`src/rtl/matrix_bus_master.sv`:
```
// Bus-master sequencer for the matrix accelerator slave: it loads the A and B operands,
// starts the operation, waits for the interrupt, reads the results back and clears the job.
module matrix_bus_master #(
  parameter logic [7:0] S_BASE = 8'h00,
  parameter int         N_ELEM = 8
) (
  input  logic        clk,
  input  logic        reset,
  input  logic        op_start,
  input  logic        op_sel,
  input  logic [31:0] a_data,
  input  logic [31:0] b_data,
  output logic [2:0]  src_idx,
  output logic        M_req,
  input  logic        M_grant,
  output logic [7:0]  M_address,
  output logic        M_wr,
  output logic [31:0] M_dout,
  input  logic [31:0] M_din,
  input  logic        m_interrupt,
  output logic        res_we,
  output logic [2:0]  res_idx,
  output logic [31:0] res_data,
  output logic        busy,
  output logic        done
);

  localparam logic [2:0] LAST = 3'(N_ELEM - 1);

  typedef enum logic [3:0] {
    S_IDLE, S_REQ, S_WR_A, S_WR_B, S_WR_INT, S_START,
    S_WAIT, S_CLR_INT, S_READ, S_CLEAR, S_DONE
  } state_e;

  state_e      state_q, state_d;
  logic [2:0]  idx_q, idx_d;
  logic        op_sel_q, op_sel_d;
  logic        res_we_q, res_we_d;
  logic [2:0]  res_idx_q, res_idx_d;
  logic [31:0] res_data_q, res_data_d;
  logic        xfer;

  // NOTE: sequential state uses non-blocking assignments so every register samples pre-edge values.
  always_ff @(posedge clk or posedge reset) begin
    if (reset) begin
      state_q    <= S_IDLE;
      idx_q      <= '0;
      op_sel_q   <= 1'b0;
      res_we_q   <= 1'b0;
      res_idx_q  <= '0;
      res_data_q <= '0;
    end else begin
      state_q    <= state_d;
      idx_q      <= idx_d;
      op_sel_q   <= op_sel_d;
      res_we_q   <= res_we_d;
      res_idx_q  <= res_idx_d;
      res_data_q <= res_data_d;
    end
  end

  // NOTE: every combinational output gets a default first so no latch is inferred.
  always_comb begin
    state_d    = state_q;
    idx_d      = idx_q;
    op_sel_d   = op_sel_q;
    res_we_d   = 1'b0;
    res_idx_d  = res_idx_q;
    res_data_d = res_data_q;
    case (state_q)
      S_IDLE: if (op_start) begin
        state_d  = S_REQ;
        op_sel_d = op_sel;
      end
      S_REQ: if (M_grant) begin
        state_d = S_WR_A;
        idx_d   = '0;
      end
      S_WR_A, S_WR_B: if (M_grant) begin
        if (idx_q == LAST) begin
          state_d = (state_q == S_WR_A) ? S_WR_B : S_WR_INT;
          idx_d   = '0;
        end else begin
          idx_d = idx_q + 3'd1;
        end
      end
      S_WR_INT:  if (M_grant) state_d = S_START;
      S_START:   if (M_grant) state_d = S_WAIT;
      S_WAIT:    if (m_interrupt) state_d = S_CLR_INT;
      S_CLR_INT: if (M_grant) begin
        state_d = S_READ;
        idx_d   = '0;
      end
      S_READ: begin
        if (M_grant) begin
          res_we_d   = 1'b1;
          res_idx_d  = idx_q;
          res_data_d = M_din;
          if (idx_q == LAST) begin
            state_d = S_CLEAR;
            idx_d   = '0;
          end else begin
            idx_d = idx_q + 3'd1;
          end
        end else begin
          // A non-write cycle rewinds the slave read pointer, so the burst starts over.
          idx_d = '0;
        end
      end
      S_CLEAR: if (M_grant) state_d = S_DONE;
      S_DONE:  state_d = S_IDLE;
      default: state_d = S_IDLE;
    endcase
  end

  always_comb begin
    M_req     = 1'b0;
    xfer      = 1'b0;
    M_address = S_BASE + 8'd7;
    M_dout    = '0;
    case (state_q)
      S_REQ, S_WAIT: M_req = 1'b1;
      S_WR_A: begin
        M_req = 1'b1; xfer = 1'b1; M_address = S_BASE; M_dout = a_data;
      end
      S_WR_B: begin
        M_req = 1'b1; xfer = 1'b1; M_address = S_BASE + 8'd1; M_dout = b_data;
      end
      S_WR_INT: begin
        M_req = 1'b1; xfer = 1'b1; M_address = S_BASE + 8'd2; M_dout = 32'h1;
      end
      S_START: begin
        M_req = 1'b1; xfer = 1'b1; M_dout = 32'h1;
        M_address = op_sel_q ? (S_BASE + 8'd4) : (S_BASE + 8'd3);
      end
      S_CLR_INT: begin
        M_req = 1'b1; xfer = 1'b1; M_address = S_BASE + 8'd2;
      end
      S_READ: begin
        M_req = 1'b1; xfer = 1'b1; M_address = S_BASE + 8'd6;
      end
      S_CLEAR: begin
        M_req = 1'b1; xfer = 1'b1; M_address = S_BASE + 8'd5; M_dout = 32'h1;
      end
      default: ;
    endcase
  end

  assign M_wr     = xfer & M_grant;
  assign src_idx  = idx_q;
  assign res_we   = res_we_q;
  assign res_idx  = res_idx_q;
  assign res_data = res_data_q;
  assign busy     = (state_q != S_IDLE);
  assign done     = (state_q == S_DONE);

endmodule

```
`config.mk`:
```
export PLATFORM = asap7
export DESIGN_NAME = matrix_bus_master
export DESIGN_NICKNAME = d
export VERILOG_FILES = /design/src/rtl/matrix_bus_master.sv
export SDC_FILE = /design/constraint.sdc
export NUM_CORES = 1
export LEC_CHECK = 0
export BUFFER_PORTS_ARGS = -buffer_cell BUFx2_ASAP7_75t_R
export CORE_UTILIZATION = 35
export CORNER = BC
export CTS_BUF_LIST = BUFx8_ASAP7_75t_R
export DETAILED_ROUTE_END_ITERATION = 8
export PLACE_DENSITY = 0.66
export SETUP_SLACK_MARGIN = 10.0
export SKIP_LAST_GASP = 1
export SYNTH_ARGS = -nofsm -noshare
export SYNTH_HDL_FRONTEND = slang
export SYNTH_SLANG_ARGS = --single-unit
```
`constraint.sdc`:
```
# times in ps, capacitances in fF
create_clock -name clk -period 226 [get_ports clk]
set_input_delay 45.2 -clock clk [delete_from_list [all_inputs] [get_ports clk]]
set_output_delay 45.2 -clock clk [all_outputs]
set_load 1 [all_outputs]
```
## Yosys cells after proc, flatten, opt, wreduce, memory -nomap -nowiden

Cells that the tools add are included.

- Register bits after elaboration: 44
- Bits in latches: 0
- RAM bits: 0
- Bits in read-only memories: 0
- Input bits: 102
- Output and inout port bits: 83
- Memories kept: 0

- $add $sub $neg: 1
- Multipliers: 0
- Div/mod/pow operators: 0
- Order comparisons: 0
- Equal/unequal tests: 23
- Shifts and indexed selects: 0
- Muxes and demuxes: 25
- Bitwise gates (word level): 1
- Reduce and logical (&&, ||, !) cells: 13

Operators with widths:

| operator | number |
|---|---|
| 32-bit case mux with 3 select lines | 1 |
| 4-bit 2-to-1 mux | 11 |
| 4-bit case mux with 9 select lines | 1 |
| 2-bit != test (second input constant) | 11 |
| 3-bit 2-to-1 mux | 6 |
| 3-bit case mux with 6 select lines | 1 |
| 4-bit by 3-bit equality test with 1-bit output (second input constant) | 4 |
| 4-bit equality test (second input constant) | 3 |
| 11-bit AND reduction | 1 |
| 3-bit case mux with 3 select lines | 1 |
| 9-bit OR reduction | 1 |
| 4-bit by 2-bit equality test with 1-bit output (second input constant) | 2 |
| 7-bit OR reduction | 1 |
| 2-bit OR reduction | 3 |
| 4-bit by 1-bit equality test with 1-bit output (second input constant) | 1 |
| 4-bit zero test | 1 |
| 1-bit 2-to-1 mux | 4 |
| 2-bit AND reduction | 2 |
| 4-bit nonzero test | 1 |
| 3-bit by 1-bit adder with 3-bit output (second input constant) | 1 |
| 3-bit equality test (second input constant) | 1 |
| 3-bit AND reduction | 1 |
| 3-bit nonzero test | 1 |
| 3-bit OR reduction | 1 |
| 2 further kinds | 2 |

## Depth between registers and ports, before layout

Gate-level depths: netlist of run 1.

- Depth after elaboration: 5
- Gate-level depth with buffers: 7
- Gate-level depth less buffers: 5

## Worst setup path after synthesis of run 1

OpenSTA, ideal clock, no wires.

- Path kind: register -> output
- Start: register state_q[1]
- End: output port M_dout[10]
- Data arrival time: 165.8 ps
- Required time: 180.8 ps
- Path slack: 15.0 ps
- Stages on the path, launching flop included: 6
- Path buffers: 2
- Path through: DFFASRHQNx1 > BUFx3 > OR3x1 > NOR2x1 > BUFx2 > AO22x1

- Cells in the longest elaborated chain, start to end: 3
- Elaborated cells between the ends (all ways): 7
- Those cells by class: 5 x eq/ne; 1 x mux; 1 x reduce/logical

Ends and longest elaborated chain:

| element | RTL line | text |
|---|---|---|
| from (decl) | 35 | `state_e state_q, state_d;` |
| from (signal assigned) | 53 | `state_q <= state_d;` |
| 4-bit equality test or 4-bit by 3-bit equality test with 1-bit output (tied branches) | 121 | `case (state_q)` |
| 3-bit OR reduction (no line) | n/a |  |
| 32-bit case mux with 3 select lines (*) | 121 |  |
| to (decl) | 18 | `output logic [31:0] M_dout,` |

Mark *: on every way between the ends. The rest lies on a longest branch, timed or not.

## Worst setup path in the final report of run 1

- Start: register state_q[1]
- End: output port M_dout[28]

The elaborated chain is that of the path after synthesis.

==> summary.md, run 1 <==
| Metric | Value |
|---|---|
| Synthesis warning total | 1 |
| Root Buffer | BUFx8 |
| Final core occ | between 50% and 60% |
| DRC | 0 |
| Async SR Flop Fraction | 100% |
| Area Growth Syn to Fin | 52.5% |
| Worst path max stage delay | roughly 56 ps |
| Cts-stage hold buffer count | 0 |
| Layout Cells excl Fill | slightly above 600 |
| Largest net degree at the start of global routing | 45 |
| Top delay family on crit path | flip-flops |
| Port Buffers | 179 |
| Inst Count DP | 589 |
| Post-Syn Area | a little under 40 um^2 |
| Leak Pwr | between 30 and 40 nW |
| Share of layout cells above drive strength 1 | a little under three fifths |
| Vias in the first global route | 3758 |
| Synthesis-stage register bit count | 44 |
| Post-synthesis simple-gate area fraction | between 8 and 9% |
| Class of the worst hold path | primary input to flip-flop |
| Post-synthesis adder-cell area fraction | less than 1% |
| Antenna Cells | 0 |
| Die width | about 13 um |
| Global placement routability congestion | about 0.59 |
| CTS max path bufs | 2 |
| Num rows | 39 |
| CTS tree | built |
| CP arrival | between 150 and 200 ps |
| Worst Clk Skew | roughly 1.7 ps |
| Clock Sinks | 44 |
| Post-Layout Inst Area | 60.7 um^2 |
| Worst-path clk slew | 13 ps |
| Highest clock rate | 4110 MHz |
| Tcrit/Tclk final | 108% |
| TritonCTS buffer count | 5 |
| ANT nets after route | 0 |
| Wirelength per Cell | around 1.9 um |
| Critical path class | flip-flop to output pin |
| Initial Utilization | 35.7% |
| Cell chain of the critical path | INVx3, AND2x4, AND3x2, BUFx6f, AO22x1, BUFx2 |
| Post-synthesis xor/xnor area fraction | 0% |
| Main combinational cell family by area after synthesis | compound AO/OA/AOI/OAI gates |
| RSZ-0062 raised after global routing | true |
| Slew @ Worst Pin | around 110 ps |
| Status | complete, but fails checks |
| H-tree lvl count | 2 |
| Hpwl dp | 875 um |
| Min Tclk post-route | about 240 ps |
| Share of the yosys chip area belonging to registers | between 40% and 50% |
| Worst path slowest cell | DFFASRHQNx1 |
| Nets | ~640 |
| GRT Util Overall | between 8 and 9% |
| Pwr Total | approximately 2.4 mW |
| Skew-Pair Late Insertion Delay | 36 ps |
| Gate Count Post-Synth | approximately 300 |
| Max-slew headroom | roughly 65% |
| Initial drt markers | between 50 and 60 |
| Post-synthesis compound-gate area fraction | 37.3% |
| Req. time, crit path | between 150 and 200 ps |
| Failing checks | setup timing |
| First-pass GRT wire length | 1830 um |
| PnR worst setup slack | -17.4 ps |
| Core region area | about 110 um^2 |
| Max-slew violations | 0 |
| Vias | 3895 |
| Peak VDD IR | 0.0109 V |
| Mean post-synth cell area | approximately 0.13 um^2 |
| Die ar. | 160 um^2 |
| Routed vias/inst | 6.29 |
| DR pass1 iterations | 3 |
| Critical path buffer and inverter count | 3 |
| DP Area | around 56 um^2 |
| Final setup violation count | 36 |
| Critical Path Fanout Max | 16 |
| DP Worst Slack | around 4.6 ps |
| Power Density | 38900 nW/um^2 |
| # IOs | between 150 and 200 |
| Number of max-cap violations | 0 |
| Synth cell types | 32 |
| Main synth FF type | DFFASRHQNx1 |
| Worst setup EP type | output pin |
| Fin Hold WS | 22.3 ps |
| Worst setup SP type | flip-flop |
| WL final | 1180 um |
| Setup_tns | -543 ps |
| Hold Vio Cnt, Final | 0 |
| Congestion Overflow GR | 0 |
| Die H | roughly 13 um |
[cells in the mapped netlist (all sizes together) (2+ instances only)]
library cell  count  area share, %
AND2              9            2.1
AND3              5            1.1
AND4              2           0.51
AO21             45            9.9
AO22             32             11
AO32              4            1.2
AOI21             2           0.59
AOI211            2           0.88
BUF              28            6.1
DFFASRHQN        44             42
INV              49            5.7
NAND2             4           0.88
NOR2              5            1.1
OA21             42             11
OA211             6            1.8
OAI21             3           0.88
OR2               3           0.66
OR3               7            1.5
[area by class of cell]
class	count	area (um^2)
well taps	78	2.27
tie cells	49	2.14
flip-flops and latches	44	16.7
clock buffers	5	0.875
multi-input cells	176	18.7
fillers	652	50.8
clock inverters	2	0.146
inverters	49	2.29
repair buffers	216	17.6
[logic make-up (layout without fill, tap and decap cells)]
logic type               count (synthesis)  after routing
other                                    2             49
flip-flops                              44             44
AND/OR/NAND/NOR                         37             37
buffers and inverters                   77            272
AO/OA/AOI/OAI                          138            138
adder cells (fa/ha/maj)                  1              1
[routing by layer]
metal / up-vias / GRT usage (%) / routed length, um
M7: - / 0 / 0
M6: 0 / 0 / 0
M5: 0 / 4.11 / 106
M4: 151 / 2.18 / 90
M3: 297 / 17.4 / 571
M2: 1985 / 18.6 / 409
M1: 1462 / - / -
[report_power, final]
part	internal (mW)	total (mW)	switching [mW]
logic	0.915	1.58	0.666
clock network	0.105	0.203	0.0979
registers	0.520	0.578	0.0576
total	1.54	2.36	0.822
[final timing paths]
check | startpoint | endpoint | slack, ps | cells past startpoint
min in group asynchronous | reset | res_data[12] | 34 | 3
worst max register to register | state_q[3] | res_data[1] | 21 | 8
worst min-delay path | M_din[17] | res_data[17] | 22 | 2
worst min register to register | src_idx[0] | src_idx[0] | 56 | 1
max in group asynchronous | reset | res_data[6] | 160 | 3
worst max-delay path | state_q[1] | M_dout[28] | -17 | 6
[registers in the layout, indices dropped and copies added (netlist names)]
register / count
res_data: 32
src_idx: 3
state_q: 4
res_we: 1
op_sel_q: 1
res_idx: 3
[placed cells by master, fill, tap and decap left out]
cell / Yosys / final
AND2x2: 8 / 7
AND2x4: 1 / 2
AND3x1: 5 / 4
AND3x2: 0 / 1
AND4x1: 2 / 2
AND5x1: 1 / 1
AO21x1: 45 / 45
AO221x1: 1 / 1
AO22x1: 32 / 17
AO22x2: 0 / 15
AO32x1: 4 / 4
AOI211x1: 2 / 2
AOI21x1: 2 / 2
AOI22x1: 1 / 1
BUFx2: 18 / 162
BUFx3: 3 / 36
BUFx6f: 1 / 18
BUFx8: 0 / 5
DFFASRHQNx1: 44 / 44
INVx1: 45 / 45
INVx2: 2 / 1
INVx3: 1 / 3
INVx4: 0 / 1
INVx5: 1 / 1
MAJx2: 1 / 1
NAND2x1: 4 / 3
NAND2x2: 0 / 1
NOR2x1: 5 / 5
OA211x2: 6 / 6
OA21x2: 42 / 42
OAI21x1: 3 / 3
OR2x2: 3 / 3
OR3x1: 7 / 7
OR4x1: 1 / 1
TIEHIx1: 1 / 44
TIELOx1: 1 / 5
[timing repair]
item | in CTS | in global routing
setup buffers | 17 | 3
resized for setup | 46 | 9
cloned | 3 | 0
setup endpoints to repair | 45 | 39
pin swaps | 24 | 4
No activity file was read; power rests on OpenSTA's default activity.
==> run 2, diff against run 1 <==
Settings changed: ABC_AREA set to 1, PLACE_DENSITY 0.66 to 0.65.
==> summary.md, run 2 <==
| Metric | Value |
|---|---|
| Status | complete, but fails checks (unchanged) |
| Failing checks | setup timing (unchanged) |
| DR pass1 iterations | 4 (was 3) |
| Post-synth top cells | INVx1 (48), DFFASRHQNx1 (44), AND3x1 (41) (was AO21x1 (45), INVx1 (45), DFFASRHQNx1 (44)) |
| Synthesis warning total | 1 (unchanged) |
| Share of the yosys chip area belonging to registers | 39.7% (was 42.0%) |
| H-tree lvl count | 2 (unchanged) |
| Vias | 4115 (was 3895) |
| Global placement routability congestion | 0.823 (was 0.586) |
| Worst setup EP type | output pin (unchanged) |
| Worst path slowest cell | DFFASRHQNx1 (unchanged) |
| Vias in the first global route | 3865 (was 3758) |
| Largest net degree at the start of global routing | 36 (was 45) |
| Req. time, crit path | 181 ps (about the same) |
| Nets | 666 (was 643) |
| Most frequent cells in the layout | BUFx2 (172), INVx1 (48), DFFASRHQNx1 (44), TIEHIx1 (44), AND3x1 (40) (was BUFx2 (162), INVx1 (45), AO21x1 (45)) |
| GRT Util Overall | 9.37% (was 8.62%) |
| Worst path max stage delay | 45 ps (was 56 ps) |
| Top delay family on crit path | simple AND/OR/NAND/NOR gates (was flip-flops) |
| Leading area contributor after synthesis | DFFASRHQNx1 (unchanged) |
| DP Area | 57.9 um^2 (was 56.2 um^2) |
| Die width | 13.0 um (was 12.7 um) |
| DP Worst Slack | 8.89 ps (was 4.58 ps) |
| Routed vias/inst | 6.38 (was 6.29) |
| Number of max-cap violations | 0 (unchanged) |
| Top cell type's share of synthesized area | 39.7% (was 42.0%) |
| Fillers | 629 (was 652) |
| Peak VDD IR | 0.0125 V (was 0.0109 V) |
| First-pass GRT wire length | 1980 um (was 1830 um) |
| Post-Syn Area | 42.0 um^2 (was 39.8 um^2) |
| TritonCTS buffer count | 5 (unchanged) |
| Synth top area cells | DFFASRHQNx1 (40%), AO32x1 (8.9%), AND3x1 (8.5%) (was DFFASRHQNx1 (42%), OA21x2 (11%), AO22x1 (11%)) |
| Min Tclk post-route | 241 ps (was 243 ps) |
| Num rows | 40 (was 39) |
| Critical Path Fanout Max | 3 (was 16) |
| Synthesis-stage register bit count | 44 (unchanged) |
| Mean post-synth cell area | 0.132 um^2 (was 0.133 um^2) |
| Congestion Overflow GR | 0 (unchanged) |
| Highest clock rate | 4140 MHz (was 4110 MHz) |
| CTS max path bufs | 2 (unchanged) |
| Hpwl dp | 1030 um (was 875 um) |
| Most common cell after layout, fill and taps aside | BUFx2 (unchanged) |
| Setup_tns | -454 ps (was -543 ps) |
| ANT nets after route | 0 (unchanged) |
| Die ar. | 168 um^2 (was 160 um^2) |
| Max FFs per register | 32 (unchanged) |
| Clock Sinks | 44 (unchanged) |
| Final setup violation count | 36 (unchanged) |
| M2 WL | 449 um (was 409 um) |
| Power Density | 31100 nW/um^2 (was 38900 nW/um^2) |
| RSZ-0062 raised after global routing | true (unchanged) |
| R2R setup slack | 18 ps (was 21 ps) |
| Hold Vio Cnt, Final | 0 (unchanged) |
| Critical path class | flip-flop to output pin (unchanged) |
| # IOs | 185 (unchanged) |
| Class of the worst hold path | primary input to async pin (was primary input to flip-flop) |
| Max-slew headroom | 68.6% (was 64.6%) |
| Initial Utilization | 35.6% (was 35.7%) |
| CTS tree | built (unchanged) |
| Leak Pwr | 35.3 nW (was 32.3 nW) |
| Core region area | 118 um^2 (was 111 um^2) |
| Worst-path clk slew | 13 ps (about the same) |
| Max-slew violations | 0 (unchanged) |
| CP arrival | 196 ps (was 198 ps) |
| DRC | 0 (unchanged) |
| WL M4 | 222 um (was 90 um) |
| Antenna Cells | 0 (unchanged) |
| Tcrit/Tclk final | 107% (was 108%) |
| Cell with the most instances on the worst path | BUFx3 |
| Port Buffers | 179 (unchanged) |
| Initial drt markers | 91 (was 57) |
| Gate Count Post-Synth | 319 (was 299) |
| Critical path buffer and inverter count | 4 (was 3) |
| Most common cell in the netlist | INVx1 |
| Async SR Flop Fraction | 100% (unchanged) |
| Area Growth Syn to Fin | 49.4% (was 52.5%) |
| Worst setup SP type | flip-flop (unchanged) |
| Slew @ Worst Pin | 101 ps (was 113 ps) |
| Worst Clk Skew | 2.09 ps (was 1.67 ps) |
| Main synth FF type | DFFASRHQNx1 (unchanged) |
| Wirelength per Cell | 2.10 um (was 1.90 um) |
| Synth cell types | 30 (was 32) |
| WL final | 1360 um (was 1180 um) |
| Cell chain of the critical path | BUFx3, NAND2x2, BUFx6f, NOR2x2, INVx2, AND3x4, OR4x1, BUFx3 (was INVx3, AND2x4, AND3x2, BUFx6f, AO22x1, BUFx2) |
| Die H | 13.0 um (was 12.7 um) |
| Share of layout cells above drive strength 1 | 50.6% (was 56.4%) |
| Skew-Pair Late Insertion Delay | 37 ps (was 36 ps) |
| Post-Layout Inst Area | 62.7 um^2 (was 60.7 um^2) |
| Routed M3 length | 593 um (was 571 um) |
| PnR worst setup slack | -15.3 ps (was -17.4 ps) |
| Root Buffer | BUFx8 (unchanged) |
run 2: kinds of logic (layout without fill, tap and decap cells):
family                 count (synthesis)  in the layout  share of synthesized area (%)
AND/OR/NAND/NOR                      103            105                           24.1
AO/OA/AOI/OAI                         84             84                           21.7
buffers and inverters                 84            281                           13.5
flip-flops                            44             44                           39.7
other                                  2             49                          0.208
XOR/XNOR                               2              2                          0.764
run 2: worst paths after layout:
path / startpoint / to / cells past startpoint
worst max-delay path: state_q[3] / M_address[1] / 8
worst min-delay path: reset / res_data[22] / 2
worst max register to register: state_q[3] / src_idx[1] / 9
worst min register to register: res_data[18] / res_data[18] / 2
max in group asynchronous: reset / state_q[0] / 3
min in group clk: M_din[18] / res_data[18] / 3
run 2: layout make-up:
cell class | count | area, um^2 | area share [%]
tie | 49 | 2.14 | 3.42
tap | 80 | 2.33 | 3.72
multi-input combinational | 191 | 20.4 | 32.5
clock buffer | 5 | 0.875 | 1.39
clock inverter | 3 | 0.175 | 0.279
inverter | 55 | 2.74 | 4.37
timing repair buffer | 218 | 17.4 | 27.7
sequential | 44 | 16.7 | 26.6
run 2: timing repair:
item / CTS / global route
hold buffers: 0 / 0
setup buffers: 13 / 9
resized for setup: 21 / 9
endpoints found under the setup margin: 38 / 41
pin swaps: 3 / 6
cloned: 2 / 3
run 2: metrics by stage:
step	hold slack (ps)	std cells	power, mW	utilization (%)
after floorplan	48.8	366	1.18	-
after global placement	47.6	610	1.48	49.1
after detailed placement	47.7	610	1.49	49.1
after CTS	28.1	633	1.85	52.1
after global routing	28.4	645	2.02	53.2
final	28.1	645	1.95	53.2
run 2: power breakdown:
group | total, mW | internal (mW) | switching (mW)
registers | 0.383 | 0.349 | 0.0336
logic | 1.36 | 0.684 | 0.678
clock network | 0.204 | 0.105 | 0.0985
total | 1.95 | 1.14 | 0.810
run 2: metal layers:
metal / part of all wire, % / track usage, %
M2: 33 / 18.6
M3: 44 / 17.0
M4: 16 / 6.46
M5: 6.7 / 4.62
M6: 0 / 0
M7: 0 / 0
